### config.mk
export PLATFORM = ihp-sg13g2
export DESIGN_NAME = bk_processor_p
export DESIGN_NICKNAME = d
export VERILOG_FILES = /design/src/rtl/bk_processor_p.sv
export SDC_FILE = /design/constraint.sdc
export NUM_CORES = 1
export LEC_CHECK = 0
export BUFFER_PORTS_ARGS = -buffer_cell sg13g2_buf_1
export CAP_MARGIN = 20
export CORE_ASPECT_RATIO = 1.4
export CORE_UTILIZATION = 40
export DETAILED_ROUTE_END_ITERATION = 8
export PLACE_DENSITY_LB_ADDON = 0.15
export SLEW_MARGIN = 20
export SYNTH_ARGS = -nofsm -noshare
export SYNTH_HDL_FRONTEND = slang
export SYNTH_SLANG_ARGS = --single-unit
### constraint.sdc
create_clock -name clk -period 5.1 [get_ports clk]
set_input_delay 0.765 -clock clk [delete_from_list [all_inputs] [get_ports clk]]
set_output_delay 0.765 -clock clk [all_outputs]
set_load 0.03 [all_outputs]
### src/rtl/bk_processor_p.sv
// -----------------------------------------------------------------------------
// bk_processor_p
//
// Purpose:
//   A small command processor built around a register file. It accepts one
//   command per cycle: ADD, SUB, AND, XOR, register WRITE and READ. An optional
//   multi-cycle shift-add multiplier (MUL) is also available. Results are
//   registered, so single-cycle ops show up the cycle after acceptance.
//
// Configuration:
//   BKP_MUL_EN - when defined, the shift-add multiplier and the MUL FSM state
//                are compiled in. When undefined, opcode 111 completes in one
//                cycle with a zero result and error=1, and ready never drops.
//
// Ports:
//   clk                      rising-edge clock
//   rst                      asynchronous active-high reset
//   cmdin[3+AW-1:0]          [2:0] opcode, [3+AW-1:3] register address
//   cmd_valid                command present this cycle
//   din_1, din_2, din_3      operands (din_3 is reserved, currently unused)
//   ready                    command can be accepted this cycle
//   dout_low, dout_high      result low / high halves (held between results)
//   out_valid                one-cycle pulse marking a new result
//   zero, error              result flags (error also pulses on a dropped cmd)
//
// Handshake:
//   A command is taken on a rising edge where cmd_valid && ready. When
//   cmd_valid is high while ready is low, the command is dropped and error
//   pulses for one cycle without out_valid; an in-flight MUL carries on.
// -----------------------------------------------------------------------------
module bk_processor_p #(
   parameter  int DW   = 8,
   parameter  int NREG = 16,
   localparam int AW   = $clog2(NREG)
) (
   input  logic            clk,
   input  logic            rst,
   input  logic [3+AW-1:0] cmdin,
   input  logic            cmd_valid,
   input  logic [DW-1:0]   din_1,
   input  logic [DW-1:0]   din_2,
   input  logic [DW-1:0]   din_3,
   output logic            ready,
   output logic [DW-1:0]   dout_low,
   output logic [DW-1:0]   dout_high,
   output logic            out_valid,
   output logic            zero,
   output logic            error
);

   localparam logic [2:0] OP_NOP   = 3'b000;
   localparam logic [2:0] OP_ADD   = 3'b001;
   localparam logic [2:0] OP_SUB   = 3'b010;
   localparam logic [2:0] OP_AND   = 3'b011;
   localparam logic [2:0] OP_XOR   = 3'b100;
   localparam logic [2:0] OP_WRITE = 3'b101;
   localparam logic [2:0] OP_READ  = 3'b110;
   localparam logic [2:0] OP_MUL   = 3'b111;

   typedef enum logic {
      ST_IDLE = 1'b0,
      ST_MUL  = 1'b1
   } state_t;

   state_t state_q, state_d;

   logic [2:0]    op;
   logic [AW-1:0] addr;
   logic          accept;
   logic          drop;
   logic          mul_start;
   logic          mul_last;

   // din_3 is part of the operand bus but no opcode consumes it yet.
   logic unused_din3;
   assign unused_din3 = ^din_3;

   assign op     = cmdin[2:0];
   assign addr   = cmdin[3+AW-1:3];
   assign accept = cmd_valid & ready;
   assign drop   = cmd_valid & ~ready;

   // ---------------------------------------------------------------------------
   // Register file
   // ---------------------------------------------------------------------------
   logic [DW-1:0] rf_q [NREG];
   logic          rf_we;

   always_ff @(posedge clk or posedge rst) begin
      if (rst) begin
         for (int i = 0; i < NREG; i++) rf_q[i] <= '0;
      end else if (rf_we) begin
         rf_q[addr] <= din_1;
      end
   end

   // ---------------------------------------------------------------------------
   // Multiplier datapath
   // ---------------------------------------------------------------------------
`ifdef BKP_MUL_EN
   localparam int CW = $clog2(DW) + 1;

   logic [2*DW-1:0] mcand_q;
   logic [2*DW-1:0] acc_q, acc_d;
   logic [DW-1:0]   mplier_q;
   logic [CW-1:0]   cnt_q;

   assign mul_start = accept && (op == OP_MUL);
   assign mul_last  = (state_q == ST_MUL) && (cnt_q == CW'(DW - 1));

   // One multiplier bit per cycle: the multiplicand walks left while the
   // multiplier walks right, so bit 0 of mplier_q is always the current bit.
   assign acc_d = acc_q + (mplier_q[0] ? mcand_q : '0);

   always_ff @(posedge clk or posedge rst) begin
      if (rst) begin
         mcand_q  <= '0;
         acc_q    <= '0;
         mplier_q <= '0;
         cnt_q    <= '0;
      end else if (mul_start) begin
         mcand_q  <= {{DW{1'b0}}, rf_q[addr]};
         mplier_q <= din_1;
         acc_q    <= '0;
         cnt_q    <= '0;
      end else if (state_q == ST_MUL) begin
         acc_q    <= acc_d;
         mcand_q  <= mcand_q << 1;
         mplier_q <= mplier_q >> 1;
         cnt_q    <= cnt_q + 1'b1;
      end
   end
`else
   assign mul_start = 1'b0;
   assign mul_last  = 1'b0;
`endif

   // ---------------------------------------------------------------------------
   // FSM: state register / next state / outputs
   // ---------------------------------------------------------------------------
   always_ff @(posedge clk or posedge rst) begin
      if (rst) state_q <= ST_IDLE;
      else     state_q <= state_d;
   end

   always_comb begin
      state_d = state_q;
      case (state_q)
         ST_IDLE: if (mul_start) state_d = ST_MUL;
         ST_MUL:  if (mul_last)  state_d = ST_IDLE;
         default: state_d = ST_IDLE;
      endcase
   end

   always_comb begin
      ready = (state_q == ST_IDLE);
   end

   // ---------------------------------------------------------------------------
   // Result computation
   // ---------------------------------------------------------------------------
   logic [DW:0]   sum;
   logic          out_valid_d;
   logic [DW-1:0] dout_low_d;
   logic [DW-1:0] dout_high_d;
   logic          res_err_d;

   assign sum = {1'b0, din_1} + {1'b0, din_2};

   always_comb begin
      out_valid_d = 1'b0;
      dout_low_d  = '0;
      dout_high_d = '0;
      res_err_d   = 1'b0;
      rf_we       = 1'b0;
      if (accept) begin
         case (op)
            OP_ADD: begin
               out_valid_d = 1'b1;
               dout_low_d  = sum[DW-1:0];
               dout_high_d = DW'(sum[DW]);
            end
            OP_SUB: begin
               out_valid_d = 1'b1;
               dout_low_d  = din_1 - din_2;
               res_err_d   = (din_2 > din_1);
            end
            OP_AND: begin
               out_valid_d = 1'b1;
               dout_low_d  = din_1 & din_2;
            end
            OP_XOR: begin
               out_valid_d = 1'b1;
               dout_low_d  = din_1 ^ din_2;
            end
            OP_WRITE: begin
               out_valid_d = 1'b1;
               dout_low_d  = din_1;
               rf_we       = 1'b1;
            end
            // The register file updates on the WRITE's acceptance edge, so a
            // READ accepted one cycle later already sees the new value.
            OP_READ: begin
               out_valid_d = 1'b1;
               dout_low_d  = rf_q[addr];
            end
            OP_MUL: begin
`ifdef BKP_MUL_EN
               // Result is produced by the FSM on its final iteration.
`else
               out_valid_d = 1'b1;
               res_err_d   = 1'b1;
`endif
            end
            default: ; // OP_NOP: no result, outputs hold
         endcase
      end
`ifdef BKP_MUL_EN
      // ready is low during MUL, so this never collides with an accept.
      if (mul_last) begin
         out_valid_d              = 1'b1;
         {dout_high_d, dout_low_d} = acc_d;
      end
`endif
   end

   // ---------------------------------------------------------------------------
   // Output registers
   // ---------------------------------------------------------------------------
   logic          out_valid_q;
   logic [DW-1:0] dout_low_q;
   logic [DW-1:0] dout_high_q;
   logic          zero_q;
   logic          res_err_q;
   logic          drop_q;

   always_ff @(posedge clk or posedge rst) begin
      if (rst) begin
         out_valid_q <= 1'b0;
         dout_low_q  <= '0;
         dout_high_q <= '0;
         zero_q      <= 1'b1;
         res_err_q   <= 1'b0;
         drop_q      <= 1'b0;
      end else begin
         out_valid_q <= out_valid_d;
         drop_q      <= drop;
         if (out_valid_d) begin
            dout_low_q  <= dout_low_d;
            dout_high_q <= dout_high_d;
            zero_q      <= ({dout_high_d, dout_low_d} == '0);
            res_err_q   <= res_err_d;
         end
      end
   end

   assign out_valid = out_valid_q;
   assign dout_low  = dout_low_q;
   assign dout_high = dout_high_q;
   assign zero      = zero_q;
   // The drop pulse overlays the held result flag, which reappears afterwards.
   assign error     = res_err_q | drop_q;

endmodule

==> results of run 1 <==
## how the worst max path moves through the flow
stage | to | from | cells past startpoint
floorplan | dout_high[0] | rst | 1
global placement | zero | cmdin[3] | 10
detailed placement | zero | cmdin[3] | 10
CTS | zero | cmdin[3] | 10
global route | zero | cmdin[3] | 10
finish | zero | cmdin[3] | 10
## sequential cells by signal, indices dropped and copies added (netlist names)
| signal | count |
|---|---|
| zero | 1 |
| dout_high | 1 |
| rf_q | 128 |
| res_err_q | 1 |
| out_valid | 1 |
| dout_low | 8 |
## cells by family (layout without fill, tap and decap cells)
kind of cell | Yosys count | after routing | synth area share (%)
flip-flops | 140 | 140 | 47.7
AO/OA/AOI/OAI | 148 | 148 | 10.3
other | 2 | 8 | 0.101
multiplexers | 110 | 110 | 18.6
XOR/XNOR | 8 | 8 | 0.808
buffers and inverters | 114 | 216 | 7.08
AND/OR/NAND/NOR | 251 | 251 | 15.4
## layout make-up
cell class                      count  area [um2]
Fill cell                        2035       19000
Sequential cell                   140        6860
Multi-Input combinational cell    517        6490
Clock buffer                       49        1500
Timing Repair Buffer              127         922
Inverter                           28         156
Clock inverter                     12        65.3
Tie cell                            8        58.1
## power groups by stage
stage                     registers (mW)  clock network [mW]  logic [mW]
after floorplan                     1.66                   0       0.200
after global placement              1.65                   0       0.268
after detailed placement            1.65                   0       0.274
after CTS                           1.64                1.34       0.275
after global routing                1.65                1.40       0.300
final                               1.64                1.34       0.275
## per-layer routing
metal,share of wire (%),up-vias
Metal2,55,3046
Metal4,6.7,0
Metal5,0,-
Metal3,39,248
Metal1,-,3081
## placed cells by master (no fill, tap or decap), types with 8 or more instances in the layout
| master | n |
|---|---|
| dfrbpq_1 | 140 |
| buf_1 | 127 |
| nand2_1 | 96 |
| o21ai_1 | 90 |
| mux2_1 | 76 |
| inv_1 | 38 |
| mux4_1 | 34 |
| buf_8 | 33 |
| nor2_1 | 25 |
| a21oi_1 | 19 |
| nand3_1 | 17 |
| nand2b_1 | 16 |
| a221oi_1 | 16 |
| a22oi_1 | 16 |
| buf_16 | 16 |
| nor3_1 | 15 |
| and2_1 | 15 |
| nor2b_1 | 15 |
| nor4_1 | 10 |
| or2_1 | 9 |
| nand4_1 | 8 |
## worst register-to-register path, delay by kind of cell, from the launching register on
| family | cells | stage delay [ps] |
|---|---|---|
| mux | 2 | 330 |
| compound gates | 1 | 80 |
| simple gates | 5 | 1070 |
| flops | 1 | 180 |
==> flow_metrics.env, run 1 <==
export IMPL_r2r_start="rf_q[3]"
export IMPL_path_cells="buf_1, buf_1, mux4_1, mux2_1, nand3_1, nand3_1, nor4_1, nand4_1, nor3_2, a22oi_1"
export IMPL_metal4_usage_pct=0.760
export IMPL_finalHoldViolations=0
export IMPL_power_leakage_nw=1290
export IMPL_die_w_um=195
export IMPL_place_inst=820
export IMPL_clockBufferDepth=3
export IMPL_path_class="input pin to flop"
export IMPL_endpoint_kind="flop"
export IMPL_synth_area_per_cell_um2=18.6
export IMPL_period_share_pct=53.1
export IMPL_taps=0
export IMPL_final_setup_tns_ps=0
export IMPL_grtUsagemetal3_pct=11.1
export IMPL_io_buffers=37
export IMPL_detail_route_antenna_nets=0
export IMPL_rr_endpoint="zero"
export IMPL_setup_slack_ps=2390
export IMPL_syn_area_mm2=0.0144
export IMPL_drt_wl_total_um=31600
export IMPL_gp_congestion=0.491
export IMPL_yosys_area_top_type="dfrbpq_1"
export IMPL_hold_end="rf_q[122]"
export IMPL_die_area_mm2=0.0506
export IMPL_place_ws_ps=1940
export IMPL_root_buffer="buf_8"
export IMPL_p_int_mw=2.66
export IMPL_place_area_mm2=0.0145
export IMPL_drv_cap=0
export IMPL_min_period_ps=2710
export IMPL_powerDensity_mw_per_mm2=203
export IMPL_p_clk_share_pct=41.1
export IMPL_first_pass_iters=5
export IMPL_grt_max_degree=17
export IMPL_fin_cells=881
export IMPL_grt_first_pass_wirelength_um=47500
export IMPL_synth_ff_type="dfrbpq_1"
export IMPL_synthCells=773
export IMPL_dr_wl_metal3_um=12200
export IMPL_worstPathArrival_ps=2960
export IMPL_crit_buf_inv=2
export IMPL_grt_setup_unrepaired="no"
export IMPL_crit_family="simple AND/OR/NAND/NOR gates"
export IMPL_start_kind="input pin"
export IMPL_yosysMostFrequentCell="dfrbpq_1"
export IMPL_top_usage_layer="Metal2"
export IMPL_antenna_cells=0
export IMPL_seq_area_frac_synth_pct=47.7
export IMPL_wl_metal4_um=2110
export IMPL_total_power_mw=3.25
export IMPL_htreeDepth=5
export IMPL_fin_area_mm2=0.0161
export IMPL_post_route_util_pct=45.8
export IMPL_swShare_pct=18.1
export IMPL_wl_metal2_um=17200
export IMPL_antenna_found_initial=0
export IMPL_synthTopCellsByCount="dfrbpq_1 (140), nand2_1 (96), o21ai_1 (90)"
export IMPL_drv_fanout=1
export IMPL_p_sw_uw=587
export IMPL_ys_ff_latch=140
export IMPL_synthToLayoutAreaGrowth_pct=11.6
export IMPL_cts_tree="built"
export IMPL_vias_per_cell=7.24
export IMPL_rows=58
export IMPL_ys_warn_count=1
export IMPL_synth_top_area_share_pct=47.7
export IMPL_cp_slowest_cell="nor4_1"
export IMPL_ctsHoldBuffers=0
export IMPL_hold_path_depth=2
export IMPL_drive_gt1_share_pct=6.47
export IMPL_ff2ff_path_depth=8
export IMPL_worst_pin_slew_ps=707
export IMPL_status="finished with violations"
export IMPL_overflow=0
export IMPL_numCtsBuffers=49
export IMPL_ios=54
export IMPL_ir_drop_mv=4.06
export IMPL_first_global_vias=6360
export IMPL_drt_iter0_markers=440
export IMPL_whs_ps=279
export IMPL_critPathRequiredTime_ps=5350
export IMPL_clkLatencyLatePin_ps=380
export IMPL_fp_dieH_um=259
export IMPL_synth_area_leaders="dfrbpq_1 (48%), mux2_1 (9.6%), mux4_1 (9.0%)"
export IMPL_vias=6375
export IMPL_drc=0
export IMPL_max_stage_delay_ps=450
export IMPL_ff2ff_setup_slack_ps=3310
export IMPL_fin_nets=905
export IMPL_grt_use_metal2_pct=22.6
export IMPL_core_area_mm2=0.0350
export IMPL_cp_max_fo=8
export IMPL_setup_violations=0
export IMPL_cts_num_sinks=140
export IMPL_postCtsSetupRepairBufs=0
export IMPL_final_setup_skew_ps=22.2
export IMPL_synth_cell_type_count=36
export IMPL_hp_start="rf_q[122]"
export IMPL_track_usage_pct=8.27
export IMPL_wl_per_cell_um=35.8
export IMPL_cts_clk_slew_worst_paths_ps=30
export IMPL_cts_repair_resized=0
export IMPL_fmax_ghz=0.369
export IMPL_combPwrFrac_pct=8.4
export IMPL_relSlewSlack_pct=71.8
export IMPL_slew_violations=0
export IMPL_start_util_pct=41.0
export IMPL_violations="max-fanout violations"
export IMPL_dp_hpwl_um=24300
export IMPL_seqPwrFrac_pct=50.4
export IMPL_hold_class="flop to flop"
No activity file was read; power rests on OpenSTA's default activity.
==> inputs of run 2 (changes only) <==
==> constraint.sdc (replaced) <==
create_clock -name clk -period 2.81 [get_ports clk]
set_input_delay 0.4215 -clock clk [delete_from_list [all_inputs] [get_ports clk]]
set_output_delay 0.4215 -clock clk [all_outputs]
set_load 0.03 [all_outputs]
==> flow_metrics.env, run 2 (same netlist as run 1, synthesis figures left out) <==
export IMPL_wl_metal2_um=17400
export IMPL_drc=0
export IMPL_worst_pin_slew_ps=585
export IMPL_most_common_layout_cells="dfrbpq_1 (140), buf_1 (123), nand2_1 (96)"
export IMPL_drv_fanout=1
export IMPL_ios=54
export IMPL_grt_max_degree=17
export IMPL_power_leakage_nw=1280
export IMPL_hold_path_depth=2
export IMPL_drive_gt1_share_pct=7.67
export IMPL_fp_dieH_um=259
export IMPL_final_setup_skew_ps=6.46
export IMPL_hold_end="rf_q[122]"
export IMPL_start_kind="input pin"
export IMPL_relSlewSlack_pct=76.7
export IMPL_detail_route_antenna_nets=0
export IMPL_numCtsBuffers=49
export IMPL_vias_per_cell=7.29
export IMPL_start_util_pct=41.0
export IMPL_first_pass_iters=4
export IMPL_violations="max-fanout violations"
export IMPL_drt_iter0_markers=456
export IMPL_grt_setup_unrepaired="no"
export IMPL_synthToLayoutAreaGrowth_pct=12.3
export IMPL_clkLatencyLatePin_ps=360
export IMPL_hp_start="rf_q[122]"
export IMPL_status="finished with violations"
export IMPL_dr_wl_metal3_um=12600
export IMPL_cts_num_sinks=140
export IMPL_ff2ff_path_depth=9
export IMPL_ff2ff_setup_slack_ps=1200
export IMPL_path_class="input pin to flop"
export IMPL_setup_violations=0
export IMPL_ctsHoldBuffers=0
export IMPL_post_route_util_pct=46.1
export IMPL_cts_clk_slew_worst_paths_ps=30
export IMPL_top_register="rf_q"
export IMPL_dp_hpwl_um=24800
export IMPL_place_ws_ps=448
export IMPL_wl_metal4_um=2160
export IMPL_die_area_mm2=0.0506
export IMPL_fmax_ghz=0.486
export IMPL_hold_class="flop to flop"
export IMPL_fill_cells=2051
export IMPL_ir_drop_mv=8.71
export IMPL_rr_endpoint="zero"
export IMPL_slew_violations=0
export IMPL_io_buffers=37
export IMPL_setup_slack_ps=754
export IMPL_fin_cells=887
export IMPL_first_global_vias=6470
export IMPL_postCtsSetupRepairBufs=0
export IMPL_antenna_cells=0
export IMPL_cp_max_fo=8
export IMPL_endpoint_kind="flop"
export IMPL_worstPathArrival_ps=2290
export IMPL_place_inst=826
export IMPL_clockBufferDepth=3
export IMPL_cts_repair_resized=0
export IMPL_core_area_mm2=0.0350
export IMPL_fin_nets=911
export IMPL_period_share_pct=73.2
export IMPL_htreeDepth=5
export IMPL_final_setup_tns_ps=0
export IMPL_taps=0
export IMPL_track_usage_pct=8.36
export IMPL_antenna_found_initial=0
export IMPL_vias=6464
export IMPL_final_common_cell="dfrbpq_1"
export IMPL_r2r_start="rf_q[75]"
export IMPL_rows=58
export IMPL_wl_per_cell_um=36.3
export IMPL_finalHoldViolations=0
export IMPL_largest_register_ffs=128
export IMPL_grt_first_pass_wirelength_um=48100
export IMPL_overflow=0
export IMPL_gp_congestion=0.497
export IMPL_whs_ps=281
export IMPL_die_w_um=195
export IMPL_critPathRequiredTime_ps=3050
export IMPL_min_period_ps=2060
export IMPL_powerDensity_mw_per_mm2=367
export IMPL_root_buffer="buf_8"
export IMPL_drv_cap=0
export IMPL_cts_tree="built"
export IMPL_drt_wl_total_um=32200
## run 2: changes by cell type in the layout (fill, tap and decap cells not counted)
cell / delta
buf_2: +7
buf_1: -4
buf_4: +2
buf_8: +1
inv_1: -1
inv_2: +1
## run 2: critical path: stages
cell and delay, ps:
buf_1 120, or2_1 150, a221oi_1 490, or4_2 270, nand4_1 230, a221oi_1 250
nand4_1 160, nor3_2 120, a22oi_1 70
## run 2: layer usage
| metal | global-route usage (%) | up-vias | part of all wire (%) |
|---|---|---|---|
| Metal5 | 0 | - | 0 |
| Metal2 | 22.6 | 3114 | 54 |
| Metal1 | - | 3087 | - |
| Metal4 | 0.881 | 0 | 6.7 |
| Metal3 | 11.4 | 263 | 39 |
## run 2: stage by stage
| step | instance area (um2) | total power, mW |
|---|---|---|
| CTS | 16100 | 5.93 |
| finish | 16100 | 5.92 |
| global placement | 14600 | 3.48 |
| global route | 16100 | 6.08 |
| detailed placement | 14600 | 3.50 |
| floorplan | 14400 | 3.37 |
## run 2: worst max path at each step
stage	endpoint	slack, ps	cells past startpoint	from
CTS	zero	840	11	cmdin[4]
finish	zero	750	9	din_1[1]
floorplan	zero	940	10	cmdin[3]
global route	zero	700	9	din_1[1]
detailed placement	zero	450	11	cmdin[4]
global placement	zero	470	11	cmdin[3]
## run 2: final cells by class
cell class / instances / area, um2 / share of cell area [%]
inverters: 28 / 158 / 0.978
flip-flops and latches: 140 / 6860 / 42.5
repair buffers: 133 / 1010 / 6.25
clock inverters: 12 / 65.3 / 0.405
tie cells: 8 / 58.1 / 0.360
clock buffers: 49 / 1500 / 9.32
multi-input cells: 517 / 6490 / 40.2
## run 2: report_power, final
part | internal [mW] | switching, mW
logic | 0.216 | 0.291
registers | 2.92 | 0.0533
clock network | 1.70 | 0.740
total | 4.84 | 1.08
==> inputs of run 3 (changes only) <==
==> constraint.sdc (replaced) <==
create_clock -name clk -period 2.1 [get_ports clk]
set_input_delay 0.315 -clock clk [delete_from_list [all_inputs] [get_ports clk]]
set_output_delay 0.315 -clock clk [all_outputs]
set_load 0.03 [all_outputs]
==> flow_metrics.env, run 3 (same netlist as run 1, synthesis figures left out) <==
export IMPL_hold_path_depth=3
export IMPL_postCtsSetupRepairBufs=0
export IMPL_path_class="input pin to flop"
export IMPL_status="finished with violations"
export IMPL_dp_hpwl_um=25100
export IMPL_track_usage_pct=8.56
export IMPL_critical_path_depth=9
export IMPL_start_util_pct=41.0
export IMPL_start_kind="input pin"
export IMPL_vias=6561
export IMPL_critPathRequiredTime_ps=2340
export IMPL_endpoint_kind="flop"
export IMPL_setup_violations=0
export IMPL_ff2ff_setup_slack_ps=570
export IMPL_fmax_ghz=0.573
export IMPL_htreeDepth=5
export IMPL_ir_drop_mv=15.4
export IMPL_period_share_pct=83.2
export IMPL_hold_end="res_err_q"
export IMPL_crit_buf_inv=1
export IMPL_detail_route_antenna_nets=0
export IMPL_cp_max_fo=6
export IMPL_min_period_ps=1750
export IMPL_whs_ps=226
export IMPL_final_setup_tns_ps=0
export IMPL_grt_max_degree=17
export IMPL_cts_num_sinks=140
export IMPL_taps=0
export IMPL_slew_violations=0
export IMPL_most_common_layout_cells="buf_1 (149), dfrbpq_1 (140), nand2_1 (96)"
export IMPL_max_stage_delay_ps=420
export IMPL_powerDensity_mw_per_mm2=480
export IMPL_hp_start="cmd_valid"
export IMPL_grt_first_pass_wirelength_um=49500
export IMPL_power_leakage_nw=1260
export IMPL_die_w_um=195
export IMPL_overflow=0
export IMPL_antenna_cells=0
export IMPL_clockBufferDepth=3
export IMPL_cts_clk_slew_worst_paths_ps=30
export IMPL_worst_pin_slew_ps=494
export IMPL_drive_gt1_share_pct=8.85
export IMPL_synthToLayoutAreaGrowth_pct=15.0
export IMPL_ff2ff_path_depth=9
export IMPL_grt_setup_unrepaired="no"
export IMPL_top_register="rf_q"
export IMPL_fin_nets=951
export IMPL_rows=58
export IMPL_drt_iter0_markers=438
export IMPL_root_buffer="buf_8"
export IMPL_antenna_found_initial=0
export IMPL_die_area_mm2=0.0506
export IMPL_worstPathArrival_ps=1990
export IMPL_io_buffers=37
export IMPL_ctsHoldBuffers=0
export IMPL_wl_per_cell_um=34.8
export IMPL_cts_tree="built"
export IMPL_r2r_start="rf_q[75]"
export IMPL_core_area_mm2=0.0350
export IMPL_rr_endpoint="zero"
export IMPL_largest_register_ffs=128
export IMPL_finalHoldViolations=0
export IMPL_clkLatencyLatePin_ps=370
export IMPL_first_pass_iters=4
export IMPL_drv_cap=0
export IMPL_drc=0
export IMPL_drt_wl_total_um=32200
export IMPL_drv_fanout=1
export IMPL_gp_congestion=0.487
export IMPL_path_cells="buf_1, or2_1, a221oi_1, or3_1, xor2_1, a221oi_1, nand4_1, nor3_2, a22oi_1"
export IMPL_crit_top_cell="a221oi_1"
export IMPL_fp_dieH_um=259
export IMPL_cts_repair_resized=0
export IMPL_relSlewSlack_pct=80.3
export IMPL_hold_class="input pin to flop"
export IMPL_final_common_cell="buf_1"
export IMPL_first_global_vias=6672
export IMPL_ios=54
export IMPL_cp_slowest_cell="a221oi_1"
export IMPL_total_power_mw=7.93
export IMPL_final_setup_skew_ps=12.2
export IMPL_crit_family="compound AO/OA/AOI/OAI gates"
export IMPL_numCtsBuffers=49
export IMPL_vias_per_cell=7.08
export IMPL_violations="max-fanout violations"
-- run 3: how the worst max path moves through the flow --
| stage | endpoint | startpoint | slack [ps] |
|---|---|---|---|
| after global placement | zero | din_2[1] | 30 |
| after floorplan | zero | cmdin[3] | 340 |
| after global routing | zero | din_1[1] | 300 |
| after CTS | zero | din_2[1] | 440 |
| final | zero | din_2[1] | 350 |
| after detailed placement | zero | din_2[1] | 30 |
-- run 3: worst register-to-register path, stage by stage, from the launching register on --
cell	delay, ps
dfrbpq_1	180
mux4_1	200
mux2_1	150
nand3_1	80
nand3_1	120
nor4_1	180
buf_2	140
nand4_1	160
nor3_2	130
a22oi_1	70
-- run 3: metrics by stage --
stage          instance area, um2  instances  util [%]  worst slack, ps
2_1_floorplan               14400        779         -              339
3_3_place_gp                15000        866      42.7             26.8
3_5_place_dp                15000        866      42.7             32.7
4_1_cts                     16500        927      47.2              438
5_1_grt                     16500        927      47.2              301
6_report                    16500        927      47.2              354
-- run 3: where the power goes --
| part | switching [mW] | total, mW | internal [mW] |
|---|---|---|---|
| logic | 0.393 | 0.699 | 0.306 |
| clock network | 0.979 | 3.25 | 2.27 |
| registers | 0.0714 | 3.98 | 3.91 |
| total | 1.44 | 7.93 | 6.49 |
-- run 3: final cells by class --
type,count,area (um2)
timing repair buffer,173,1410
multi-input combinational,517,6490
tie,8,58.1
fill,2023,18500
inverter,28,158
sequential,140,6860
clock inverter,12,65.3
clock buffer,49,1500
-- run 3: metal layers --
metal	vias to the layer above	global-route usage, %	routed length [um]
Metal1	3186	-	-
Metal2	3115	23.5	17800
Metal3	258	11.5	12500
Metal4	2	0.544	1870
Metal5	-	0	41
